<file path="config.mk">
export PLATFORM = asap7
export DESIGN_NAME = mem_arbiter
export DESIGN_NICKNAME = d
export VERILOG_FILES = /design/src/rtl/mem_arbiter.sv
export SDC_FILE = /design/constraint.sdc
export NUM_CORES = 1
export LEC_CHECK = 0
export BUFFER_PORTS_ARGS = -buffer_cell BUFx2_ASAP7_75t_R
export CELL_PAD_IN_SITES_DETAIL_PLACEMENT = 1
export CELL_PAD_IN_SITES_GLOBAL_PLACEMENT = 1
export CORE_UTILIZATION = 40
export CORNER = WC
export DETAILED_ROUTE_END_ITERATION = 12
export PLACE_DENSITY_LB_ADDON = 0.1
export SYNTH_ARGS = -nofsm -noshare
export SYNTH_HDL_FRONTEND = slang
export SYNTH_SLANG_ARGS = --single-unit
</file>
<file path="constraint.sdc">
# times in ps, capacitances in fF
create_clock -name clk -period 1439 [get_ports clk]
set_clock_uncertainty 5 [all_clocks]
set_input_delay 215.85 -clock clk [delete_from_list [all_inputs] [get_ports clk]]
set_output_delay 215.85 -clock clk [all_outputs]
set_load 5 [all_outputs]
</file>
<file path="src/rtl/mem_arbiter.sv">
// mem_arbiter: shares the single mem port between two requesters.
// Round-robin with a bounded lock; req to ack is three cycles.
`ifndef ADDR_BUS
  `define ADDR_BUS 32
`endif
`ifndef DATA_BUS
  `define DATA_BUS 32
`endif

module mem_arbiter #(
  parameter int unsigned LOCK_MAX = 16
) (
  input  logic                 clk,
  input  logic                 rst,
  input  logic                 m0_req_i,
  input  logic                 m0_we_i,
  input  logic [`ADDR_BUS-1:0] m0_addr_i,
  input  logic [3:0]           m0_width_i,
  input  logic [`DATA_BUS-1:0] m0_wdata_i,
  input  logic                 m0_lock_i,
  output logic                 m0_ack_o,
  output logic [`DATA_BUS-1:0] m0_rdata_o,
  input  logic                 m1_req_i,
  input  logic                 m1_we_i,
  input  logic [`ADDR_BUS-1:0] m1_addr_i,
  input  logic [3:0]           m1_width_i,
  input  logic [`DATA_BUS-1:0] m1_wdata_i,
  input  logic                 m1_lock_i,
  output logic                 m1_ack_o,
  output logic [`DATA_BUS-1:0] m1_rdata_o,
  output logic                 mem_ce_o,
  output logic                 mem_we_o,
  output logic [`ADDR_BUS-1:0] mem_addr_o,
  output logic [3:0]           mem_width_o,
  output logic [`DATA_BUS-1:0] mem_data_o,
  input  logic [`DATA_BUS-1:0] mem_data_i
);

  localparam logic [7:0] LMAX = 8'(LOCK_MAX);

  typedef enum logic [1:0] {
    IDLE,
    ISSUE,
    RESP
  } state_t;

  state_t               state;
  logic                 gnt;
  logic                 last_gnt;
  logic                 own_vld;
  logic                 own;
  logic [7:0]           lock_cnt;
  logic [`DATA_BUS-1:0] hold0;
  logic [`DATA_BUS-1:0] hold1;

  logic       any_req;
  logic       own_keep;
  logic       sel_own;
  logic       sel_rr;
  logic       sel_m1;
  logic       win;
  logic       lock_g;
  logic       other_req;
  logic [7:0] cnt_inc;

  assign any_req   = m0_req_i | m1_req_i;
  assign own_keep  = own_vld & (own ? m1_req_i : m0_req_i);
  assign sel_own   = own_keep;
  assign sel_rr    = ~own_keep & m0_req_i & m1_req_i;
  assign sel_m1    = ~own_keep & ~m0_req_i & m1_req_i;
  assign lock_g    = gnt ? m1_lock_i : m0_lock_i;
  assign other_req = gnt ? m0_req_i : m1_req_i;
  // streak saturates so an uncontended lock never wraps
  assign cnt_inc   = (lock_cnt == LMAX) ? LMAX : lock_cnt + 8'd1;

  // pick the winner: owner first, else the port not granted last
  always_comb begin
    win = 1'b0;
    unique case (1'b1)
      sel_own: win = own;
      sel_rr:  win = ~last_gnt;
      sel_m1:  win = 1'b1;
      default: win = 1'b0;
    endcase
  end

  // access sequencer: IDLE arbitrates, ISSUE drives mem, RESP acks
  always_ff @(posedge clk or posedge rst) begin
    if (rst) begin
      state       <= IDLE;
      gnt         <= 1'b0;
      last_gnt    <= 1'b1;
      own_vld     <= 1'b0;
      own         <= 1'b0;
      lock_cnt    <= '0;
      mem_ce_o    <= 1'b0;
      mem_we_o    <= 1'b0;
      mem_addr_o  <= '0;
      mem_width_o <= '0;
      mem_data_o  <= '0;
      m0_ack_o    <= 1'b0;
      m1_ack_o    <= 1'b0;
    end else begin
      unique case (state)
        IDLE: begin
          if (own_vld && !own_keep) begin
            own_vld  <= 1'b0;
            lock_cnt <= '0;
          end
          if (any_req) begin
            state       <= ISSUE;
            gnt         <= win;
            mem_ce_o    <= 1'b1;
            mem_we_o    <= win ? m1_we_i : m0_we_i;
            mem_addr_o  <= win ? m1_addr_i : m0_addr_i;
            mem_width_o <= win ? m1_width_i : m0_width_i;
            mem_data_o  <= win ? m1_wdata_i : m0_wdata_i;
          end
        end
        ISSUE: begin
          state    <= RESP;
          mem_ce_o <= 1'b0;
          m0_ack_o <= ~gnt;
          m1_ack_o <= gnt;
        end
        RESP: begin
          state    <= IDLE;
          m0_ack_o <= 1'b0;
          m1_ack_o <= 1'b0;
          last_gnt <= gnt;
          if (lock_g && !(cnt_inc == LMAX && other_req)) begin
            own_vld  <= 1'b1;
            own      <= gnt;
            lock_cnt <= cnt_inc;
          end else begin
            own_vld  <= 1'b0;
            lock_cnt <= '0;
          end
        end
        default: state <= IDLE;
      endcase
    end
  end

  // read data hold registers, loaded at the end of a read RESP
  always_ff @(posedge clk or posedge rst) begin
    if (rst) begin
      hold0 <= '0;
      hold1 <= '0;
    end else if (state == RESP && !mem_we_o) begin
      if (gnt) hold1 <= mem_data_i;
      else     hold0 <= mem_data_i;
    end
  end

  assign m0_rdata_o = (m0_ack_o && !mem_we_o) ? mem_data_i : hold0;
  assign m1_rdata_o = (m1_ack_o && !mem_we_o) ? mem_data_i : hold1;

endmodule

</file>
==> summary.txt, run 1 <==
Min path
  – Number of cells on the worst hold path: 1
  – Hold WC Path Type: reg -> reg
  – WHS Endpoint: mem_data_o[18]
  – Startpoint of the most critical hold path: mem_data_o[18]

Placed design
  – # port buffers: roughly 310
  – GP Congestion: 0.557
  – Hpwl dp: 2.20 mm

Logic synthesis
  – Leading area contributor after synthesis: DFFASRHQNx1
  – Synth cell types: 24
  – Most numerous cell in the Yosys netlist: NAND2x1
  – Synth warn: 1
  – Syn Inst Count: 904
  – Flop and latch count out of synthesis: 150
  – Asr flop ratio synth: 100%
  – Synth top area share: 46.4%
  – Synth top area cells: DFFASRHQNx1, NAND2x1, OA21x2
  – Synth Flop Type: DFFASRHQNx1
  – Post-synthesis sequential area ratio: 46.4%
  – Syn Area/Cell: 0.135 sq um
  – Mapped Area: 122 sq um
  – Top cells by instance count after synthesis: NAND2x1, INVx1, DFFASRHQNx1

Clocking
  – Clock sinks: 150
  – H-tree lvl count: 4
  – Root Buffer: BUFx4
  – TritonCTS clock tree: built
  – Cts hold-fix bufs: 0
  – Longest Clk Path Bufs: 2
  – Clock transition at path regs: 25 ps
  – Worst-Skew Late Latency: 124 ps
  – CTS Buf Count: 17
  – CTS resizes: 0
  – Post-CTS setup buffer count: 0

STA
  – Fin Setup TNS: 0 ps
  – Final-report max-slew violation count: 0
  – Final hold viol count: 0
  – RSZ-0062 raised after global routing: false
  – Final Cycle Share: 51.5%
  – Measured slew at the worst slew-check pin: 291 ps
  – Rel. slew slack: between 8 and 9%
  – Min Tclk post-route: roughly 740 ps
  – Fmax: 1350 MHz
  – Final setup viols: 0

Worst setup path
  – Critical path endpoint category: output pin
  – CP most frequent cell: NAND2x1
  – Kind of start point of the critical path: flop
  – Reg-to-reg slack, setup: 788 ps
  – Worst EP arrival: 520 ps
  – Crit-path max FO: 64
  – Worst Path Required: 1218 ps
  – R2R depth: 7
  – Crit path max-delay cell type: DFFASRHQNx1
  – Reg2Reg Launch Point: own
  – Critical path, cell by cell: INVx1 > NAND2x1 > BUFx5 > NAND2x1 > OA21x2 > BUFx2
  – Critical path type: reg -> out
  – Reg-to-Reg End: mem_addr_o[1]
  – Max incr delay on CP: 109 ps

Layout
  – Area growth syn-to-layout: 27.9%
  – Inserted Diodes: 0
  – Nets: 1,507
  – Layout cell share with drive strength beyond 1: 42.9%
  – Final core utilization: ~52%

Floorplanning
  – Area of the core: 301 sq um
  – Die area: 380 sq um
  – Starting Density: between 40 and 50%
  – Die Wd: around 19 um
  – FP Rows: 64
  – Die Span Y: 19.5 um
  – Ports: around 310

Drt
  – Post-Route WL: 2.99 mm
  – DRT iter0 DRCs: 204
  – Avg Vias per Cell: 6.39
  – Antenna viol nets, final: 0
  – Detailed Routing Iterations Pass 1: 3
  – Wirelength per Cell: approximately 2.0 um
  – Detailed-route via count: 9,413
  – Residual DRC: 0

Power
  – Combinational power share: a little under three fifths
  – VDD IR max: 1.12 mV
  – Pint: between 300 and 400 uW
  – Clock power share: 13.0%
  – P_sw: roughly 300 uW
  – Leak: approximately 1400 nW
  – Pwr dens: 4460 nW/um^2
  – Net Sw Frac: 43.7%
  – Sequential cell fraction of total power: 30.6%

Global route
  – Largest net degree at the start of global routing: 99
  – Vias in the first global route: about 9,200
  – Total Routing Usage GR: roughly a tenth
  – GRT overflow: 0
  – First-pass GRT wire length: 4.65 mm

Run
  – Max Cap Viol: 0

Run status
  – Run status: finished clean
cell usage in the layout, fill, tap and decap left out, drive strengths merged, types with 2 or more instances in the layout:
cell type and count:
BUF 344, NAND2 206, INV 163, DFFASRHQN 150, TIEHI 150, OA21 133, OA211 74, AOI21 73
AND2 9, OAI21 8, AO21 8, NOR2 7, OR4 4, OR3 4, OR2 3, AO32 3
AND3 2
registers in the layout, summed over array words and instances, names as in the netlist, 2 cells and up:
signal	flops
hold0	32
state	2
lock_cnt	8
hold1	32
mem_data_o	32
mem_addr_o	32
mem_width_o	4
through the flow:
stage | cells | hold slack (ps) | instance area [sq um] | setup WS [ps] | power, mW
after global placement | 1440 | 78.1 | 151 | 681 | 0.610
after global routing | 1472 | 80.3 | 157 | 674 | 0.725
after detailed placement | 1440 | 79.0 | 151 | 671 | 0.613
after CTS | 1472 | 78.9 | 157 | 695 | 0.704
final | 1472 | 77.7 | 157 | 698 | 0.698
after floorplan | 1053 | 75.7 | 129 | 307 | 0.525
worst max path at each step:
stage | startpoint | endpoint | slack (ps) | cells after the start
floorplan | rst | last_gnt | 307 | 1
global placement | m1_req_i | mem_data_o[23] | 681 | 8
detailed placement | m1_req_i | mem_data_o[26] | 671 | 8
CTS | m1_ack_o | m1_rdata_o[7] | 695 | 6
global route | m0_ack_o | m0_rdata_o[30] | 674 | 6
finish | m1_ack_o | m1_rdata_o[12] | 698 | 6
routing by layer:
layer  track usage, %  wire (um)
M2               20.0       1090
M6                  0          0
M5               4.10        186
M3               17.5       1330
M4               5.91        391
M7                  0          0
cell type report:
| cell class | count | area, sq um |
|---|---|---|
| clock inverters | 9 | 0.758 |
| well taps | 128 | 3.73 |
| multi-input cells | 537 | 53.8 |
| flip-flops and latches | 150 | 56.9 |
| inverters | 154 | 6.81 |
| repair buffers | 321 | 23.7 |
| tie cells | 150 | 6.56 |
| fillers | 2280 | 145 |
| clock buffers | 23 | 4.43 |
power groups by stage:
stage / sequential (mW) / combinational (mW) / clock (mW)
floorplan: 0.210 / 0.315 / 0
global placement: 0.216 / 0.394 / 0
detailed placement: 0.216 / 0.397 / 0
CTS: 0.214 / 0.398 / 0.0922
global route: 0.218 / 0.412 / 0.0953
finish: 0.214 / 0.394 / 0.0909
critical path: cells and delay by family (launching register included):
kind	cells	cell delay, ps
AND/OR/NAND/NOR	2	58
flip-flops	1	109
AO/OA/AOI/OAI	1	39
buffers and inverters	3	163
logic make-up after synthesis:
| family | after synthesis | share of synthesized area, % |
|---|---|---|
| AOI/OAI and AO/OA | 301 | 27.0 |
| buffers and inverters | 216 | 9.59 |
| DFF | 150 | 46.4 |
| other | 1 | 0.0357 |
| and+or+nand+nor | 236 | 16.9 |
No activity file was read; power rests on OpenSTA's default activity.
==> inputs of run 2 (changes only) <==
CORE_UTILIZATION = 37   (was 40)
clock period = 665 ps   (was 1439 ps; I/O delays follow)
==> run 2 against run 1 <==
  * Critical path depth did not move
  * Sequential cell count stayed put
  * Count of clock-buffer cells in the layout shrank 3
==> summary.txt, run 2 (same netlist as run 1, synthesis figures left out) <==
Worst setup path
  – Worst EP arrival: 538 ps (+18 ps)
  – Critical path, cell by cell: INVx1 > NAND2x1 > BUFx5 > NAND2x1 > OA21x2 > BUFx2
  – Kind of start point of the critical path: flop
  – Worst Path Required: 560 ps (-658 ps)
  – Critical path type: reg -> out
  – Reg2Reg Launch Point: state[1]
  – Crit path max-delay cell type: DFFASRHQNx1
  – CP most frequent cell: NAND2x1
  – Worst setup startpoint: m0_ack_o
  – Critical path endpoint category: output pin
  – Max incr delay on CP: 110 ps (about the same)
  – Crit-path max FO: 64 (unchanged)

Clocking
  – Post-CTS setup buffer count: 0 (unchanged)
  – Clock sinks: 150 (unchanged)
  – H-tree lvl count: 4 (unchanged)
  – Worst-Skew Late Latency: 124 ps (about the same)
  – CTS Buf Count: 17 (unchanged)
  – Cts hold-fix bufs: 0 (unchanged)
  – Clock transition at path regs: 25 ps (about the same)
  – TritonCTS clock tree: built
  – CTS resizes: 0 (unchanged)
  – Longest Clk Path Bufs: 2 (unchanged)
  – Root Buffer: BUFx4

Drt
  – Detailed Routing Iterations Pass 1: 4 (+1)
  – Avg Vias per Cell: 6.32 (-1.2%)
  – DRT iter0 DRCs: 280 (+37%)
  – Wirelength per Cell: 2.03 um (-0.15%)
  – Antenna viol nets, final: 0 (unchanged)
  – Post-Route WL: 3.02 mm (+0.87%)
  – Detailed-route via count: 9,391 (-0.23%)
  – Residual DRC: 0 (unchanged)

Min path
  – Startpoint of the most critical hold path: mem_data_i[22]
  – Hold WC Path Type: in -> reg

STA
  – RSZ-0062 raised after global routing: false
  – Fin Setup TNS: 0 ps (unchanged)
  – Final setup viols: 0 (unchanged)
  – Fmax: roughly 1600 MHz
  – Final Cycle Share: 96.7%
  – Min Tclk post-route: 643 ps
  – Hold_ws: 9.78 ps (-67.9 ps)
  – Final-report max-slew violation count: 0 (unchanged)
  – Final hold viol count: 0 (unchanged)
  – Measured slew at the worst slew-check pin: 251 ps (-40.6 ps)
  – Rel. slew slack: 21.6% (+13 points)

Layout
  – Final core utilization: 48.0% (-4.0 points)
  – Most common cell after layout, fill and taps aside: BUFx2
  – Most frequent cells in the layout: BUFx2, NAND2x1, INVx1
  – Area growth syn-to-layout: 28.6%
  – Nets: 1,517 (+0.66%)
  – Layout cell share with drive strength beyond 1: 43.2% (+0.38 points)
  – Inserted Diodes: 0 (unchanged)

Floorplanning
  – Starting Density: 37.3% (-3.3 points)
  – Die Span Y: 20.2 um (+3.6%)
  – Die Wd: 20.2 um (+3.6%)
  – Area of the core: 328 sq um (+8.9%)
  – FP Rows: 67 (+4.7%)
  – Die area: 408 sq um (+7.3%)
  – Ports: 312 (unchanged)

Power
  – VDD IR max: 2.79 mV (+150%)
  – Power Total: 1.50 mW (+110%)
  – Leak: 1410 nW (+0.88%)
  – Pwr dens: 9520 nW/um^2 (+110%)

Global route
  – Vias in the first global route: 9,072 (-1.5%)
  – First-pass GRT wire length: 4.69 mm (+0.73%)
  – Largest net degree at the start of global routing: 77 (-22%)
  – GRT overflow: 0 (unchanged)
  – Total Routing Usage GR: 9.00% (-0.55 points)

Run
  – Max Cap Viol: 0 (unchanged)

Placed design
  – GP Congestion: 0.563 (+1.1%)
  – Hpwl dp: 2.27 mm (+3.1%)
  – # port buffers: 311 (unchanged)

Run status
  – Run status: finished clean
run 2: cell count changes in the layout (fill, tap and decap cells not counted), sizes merged:
cell | before | now
BUF | 344 | 351
INV | 163 | 165
run 2: area by class of cell:
class | instances | area (sq um)
multi-input combinational | 537 | 53.8
inverter | 154 | 6.84
clock buffer | 20 | 3.82
tap | 134 | 3.91
sequential | 150 | 56.9
tie | 150 | 6.56
fill | 2345 | 171
clock inverter | 11 | 0.919
timing repair buffer | 331 | 24.7
run 2: final timing paths:
check | end | slack, ps | depth (start not counted)
min in group asynchronous | mem_addr_o[24] | 12 | 2
worst max register to register | mem_data_o[18] | 164 | 6
worst min-delay path | hold1[22] | 10 | 2
worst max-delay path | m0_rdata_o[1] | 22 | 6
max in group asynchronous | state[1] | 450 | 3
worst min register to register | mem_addr_o[4] | 78 | 1
run 2: worst max-delay path: cells and delay by family (launching register included):
family | cells | cell delay (ps)
buf+inv | 3 | 148
flops | 1 | 110
simple gates | 2 | 67
compound gates | 1 | 41
run 2: power by group:
| part | internal (mW) | leakage [nW] | switching, mW | total [mW] |
|---|---|---|---|---|
| clock | 0.0990 | 92.5 | 0.0836 | 0.183 |
| combinational | 0.366 | 937 | 0.489 | 0.855 |
| sequential | 0.372 | 383 | 0.0877 | 0.460 |
run 2: through the flow:
| step | instances | instance area (sq um) | setup WS (ps) |
|---|---|---|---|
| after detailed placement | 1456 | 153 | 167 |
| after global routing | 1487 | 157 | 0.586 |
| after CTS | 1487 | 157 | 32.0 |
| after global placement | 1456 | 153 | 168 |
| final | 1487 | 157 | 22.0 |
| after floorplan | 1053 | 129 | 103 |
run 2: layer usage:
| layer | global-route usage (%) | vias up | wire [um] |
|---|---|---|---|
| M3 | 16.1 | 550 | 1310 |
| M6 | 0 | 0 | 0 |
| M2 | 18.9 | 5031 | 1090 |
| M5 | 3.53 | 4 | 186 |
| M7 | 0 | - | 0 |
| M1 | - | 3629 | - |
| M4 | 6.16 | 177 | 428 |
==> inputs of run 3 (changes only) <==
PLACE_DENSITY = 0.89   (was default)
PLACE_DENSITY_LB_ADDON = default   (was 0.1)
SLEW_MARGIN = 10   (was default)
==> run 3 against run 2 <==
  * Die area stayed put
  * First-iteration DRC count fell by 9.3%
  * Sequential power about the same
  * Core utilization grew 0.18 points
  * Largest cell class unchanged
==> summary.txt, run 3 (same netlist as run 1, synthesis figures left out) <==
Run status
  – Run status: finished clean

Clocking
  – TritonCTS clock tree: built
  – Clock sinks: 150 (unchanged)
  – H-tree lvl count: 4 (unchanged)
  – Worst-Skew Late Latency: 124 ps (about the same)
  – CTS Buf Count: 17 (unchanged)
  – Longest Clk Path Bufs: 2 (unchanged)
  – Clock transition at path regs: 24 ps (about the same)
  – Root Buffer: BUFx4

Placed design
  – Pre-CTS worst setup slack: 137 ps (-30.6 ps)
  – DP Area: 153 sq um (+0.19%)
  – # port buffers: 311 (unchanged)
  – GP Congestion: 0.561 (-0.28%)
  – Hpwl dp: 2.45 mm (+7.7%)

STA
  – Rel. slew slack: 25.7% (+4.1 points)
  – Fmax: 1610 MHz (+3.5%)
  – Final hold viol count: 0 (unchanged)
  – Final Cycle Share: 93.4% (-3.3 points)
  – Final worst setup slack: 43.9 ps (+21.9 ps)
  – RSZ-0062 raised after global routing: false
  – Final-report max-slew violation count: 0 (unchanged)
  – Measured slew at the worst slew-check pin: 238 ps (-13.2 ps)
  – Fin Setup TNS: 0 ps (unchanged)
  – Min Tclk post-route: 621 ps (-21.9 ps)
  – Final setup viols: 0 (unchanged)

Drt
  – Post-Route WL: 3.13 mm (+3.6%)
  – Residual DRC: 0 (unchanged)
  – Wirelength per Cell: 2.09 um (+3.0%)
  – Antenna viol nets, final: 0 (unchanged)
  – Detailed-route via count: 9,659 (+2.9%)
  – Avg Vias per Cell: 6.46 (+2.2%)
  – DRT iter0 DRCs: 254 (-9.3%)
  – Detailed Routing Iterations Pass 1: 3 (-1)

Floorplanning
  – Ports: 312 (unchanged)
  – Area of the core: 328 sq um (unchanged)
  – Die Span Y: 20.2 um (unchanged)
  – Starting Density: 37.3% (unchanged)
  – FP Rows: 67 (unchanged)
  – Die area: 408 sq um (unchanged)
  – Die Wd: 20.2 um (unchanged)

Worst setup path
  – Critical path endpoint category: output pin
  – Worst EP arrival: 516 ps (-22 ps)
  – Critical path type: reg -> out
  – Crit path to: m0_rdata_o[4]
  – Crit-path max FO: 28 (-56%)
  – Reg-to-reg slack, setup: 145 ps (-19 ps)
  – Worst setup startpoint: mem_we_o
  – Reg-to-Reg End: hold0[7]
  – Worst Path Required: 560 ps (about the same)
  – Reg2Reg Launch Point: state[0]
  – Kind of start point of the critical path: flop
  – R2R depth: 6 (unchanged)

Layout
  – Final core utilization: 48.1% (+0.18 points)
  – Inserted Diodes: 0 (unchanged)
  – Fillers: 2,311 (-1.4%)
  – Nets: 1,525 (+0.53%)
  – Most common cell after layout, fill and taps aside: BUFx2
  – Most frequent cells in the layout: BUFx2, NAND2x1, INVx1
  – Final instance area: 158 sq um (+0.37%)
  – Layout cell share with drive strength beyond 1: 43.7% (+0.45 points)
  – Area growth syn-to-layout: 29.1%

Global route
  – Largest net degree at the start of global routing: 68 (-12%)
  – GRT overflow: 0 (unchanged)
  – Total Routing Usage GR: 9.31% (+0.31 points)
  – Vias in the first global route: 9,383 (+3.4%)
  – First-pass GRT wire length: 4.87 mm (+3.9%)

Min path
  – Hold WC Path Type: in -> reg

Run
  – Max Cap Viol: 0 (unchanged)

Power
  – Pwr dens: 9560 nW/um^2 (+0.46%)
  – Leak: 1420 nW (+0.38%)
  – VDD IR max: 2.43 mV (-13%)
  – Power Total: 1.51 mW (+0.83%)
==> run 3: worst min-delay path by stage <==
stage / to / start / slack [ps] / cells after the start
2_1_floorplan: mem_addr_o[0] / mem_addr_o[0] / 76 / 1
3_3_place_gp: mem_addr_o[18] / mem_addr_o[18] / 78 / 1
4_1_cts: mem_data_o[5] / rst / 3 / 2
5_1_grt: hold0[9] / mem_data_i[9] / 0.2 / 2
3_5_place_dp: mem_addr_o[9] / mem_addr_o[9] / 79 / 1
6_report: hold1[23] / mem_data_i[23] / 11 / 2
==> run 3: area by class of cell <==
| cell class | count | area, sq um | area share, % |
|---|---|---|---|
| clock inverter | 10 | 0.889 | 0.563 |
| timing repair buffer | 339 | 25.3 | 16.0 |
| multi-input combinational | 537 | 53.9 | 34.1 |
| inverter | 154 | 6.84 | 4.33 |
| tap | 134 | 3.91 | 2.47 |
| clock buffer | 22 | 3.86 | 2.44 |
| tie | 150 | 6.56 | 4.15 |
| sequential | 150 | 56.9 | 36.0 |
==> run 3: worst max-delay path, stage by stage (launching register included) <==
cell and delay, ps:
DFFASRHQNx1 123, NAND2x1 88, BUFx6f 71, NAND2x1 22, OA21x2 30, BUFx2 43
==> run 3: timing repair <==
item / in CTS / in global routing
resized for setup: 1 / 0
setup endpoints to repair: 1 / 0
endpoints found under the hold margin: 0 / 3
hold buffers: 0 / 3
setup buffers: 0 / 0
==> run 3: stage by stage <==
| stage | hold slack (ps) | cells |
|---|---|---|
| CTS | 3.21 | 1493 |
| global placement | 78.2 | 1461 |
| finish | 10.6 | 1496 |
| floorplan | 75.7 | 1053 |
| global route | 0.238 | 1496 |
| detailed placement | 79.0 | 1461 |
==> run 3: metal layers <==
metal  routed length [um]  vias up  track usage [%]
M7                      0        -                0
M6                      0        0                0
M5                    114        0             2.60
M4                    518      121             6.63
M3                   1390      618             17.1
M2                   1110     5274             19.8
M1                      -     3646                -
==> run 3: report_power, final <==
group | switching [mW] | internal, mW
sequential | 0.0892 | 0.372
clock | 0.0850 | 0.0985
combinational | 0.497 | 0.368
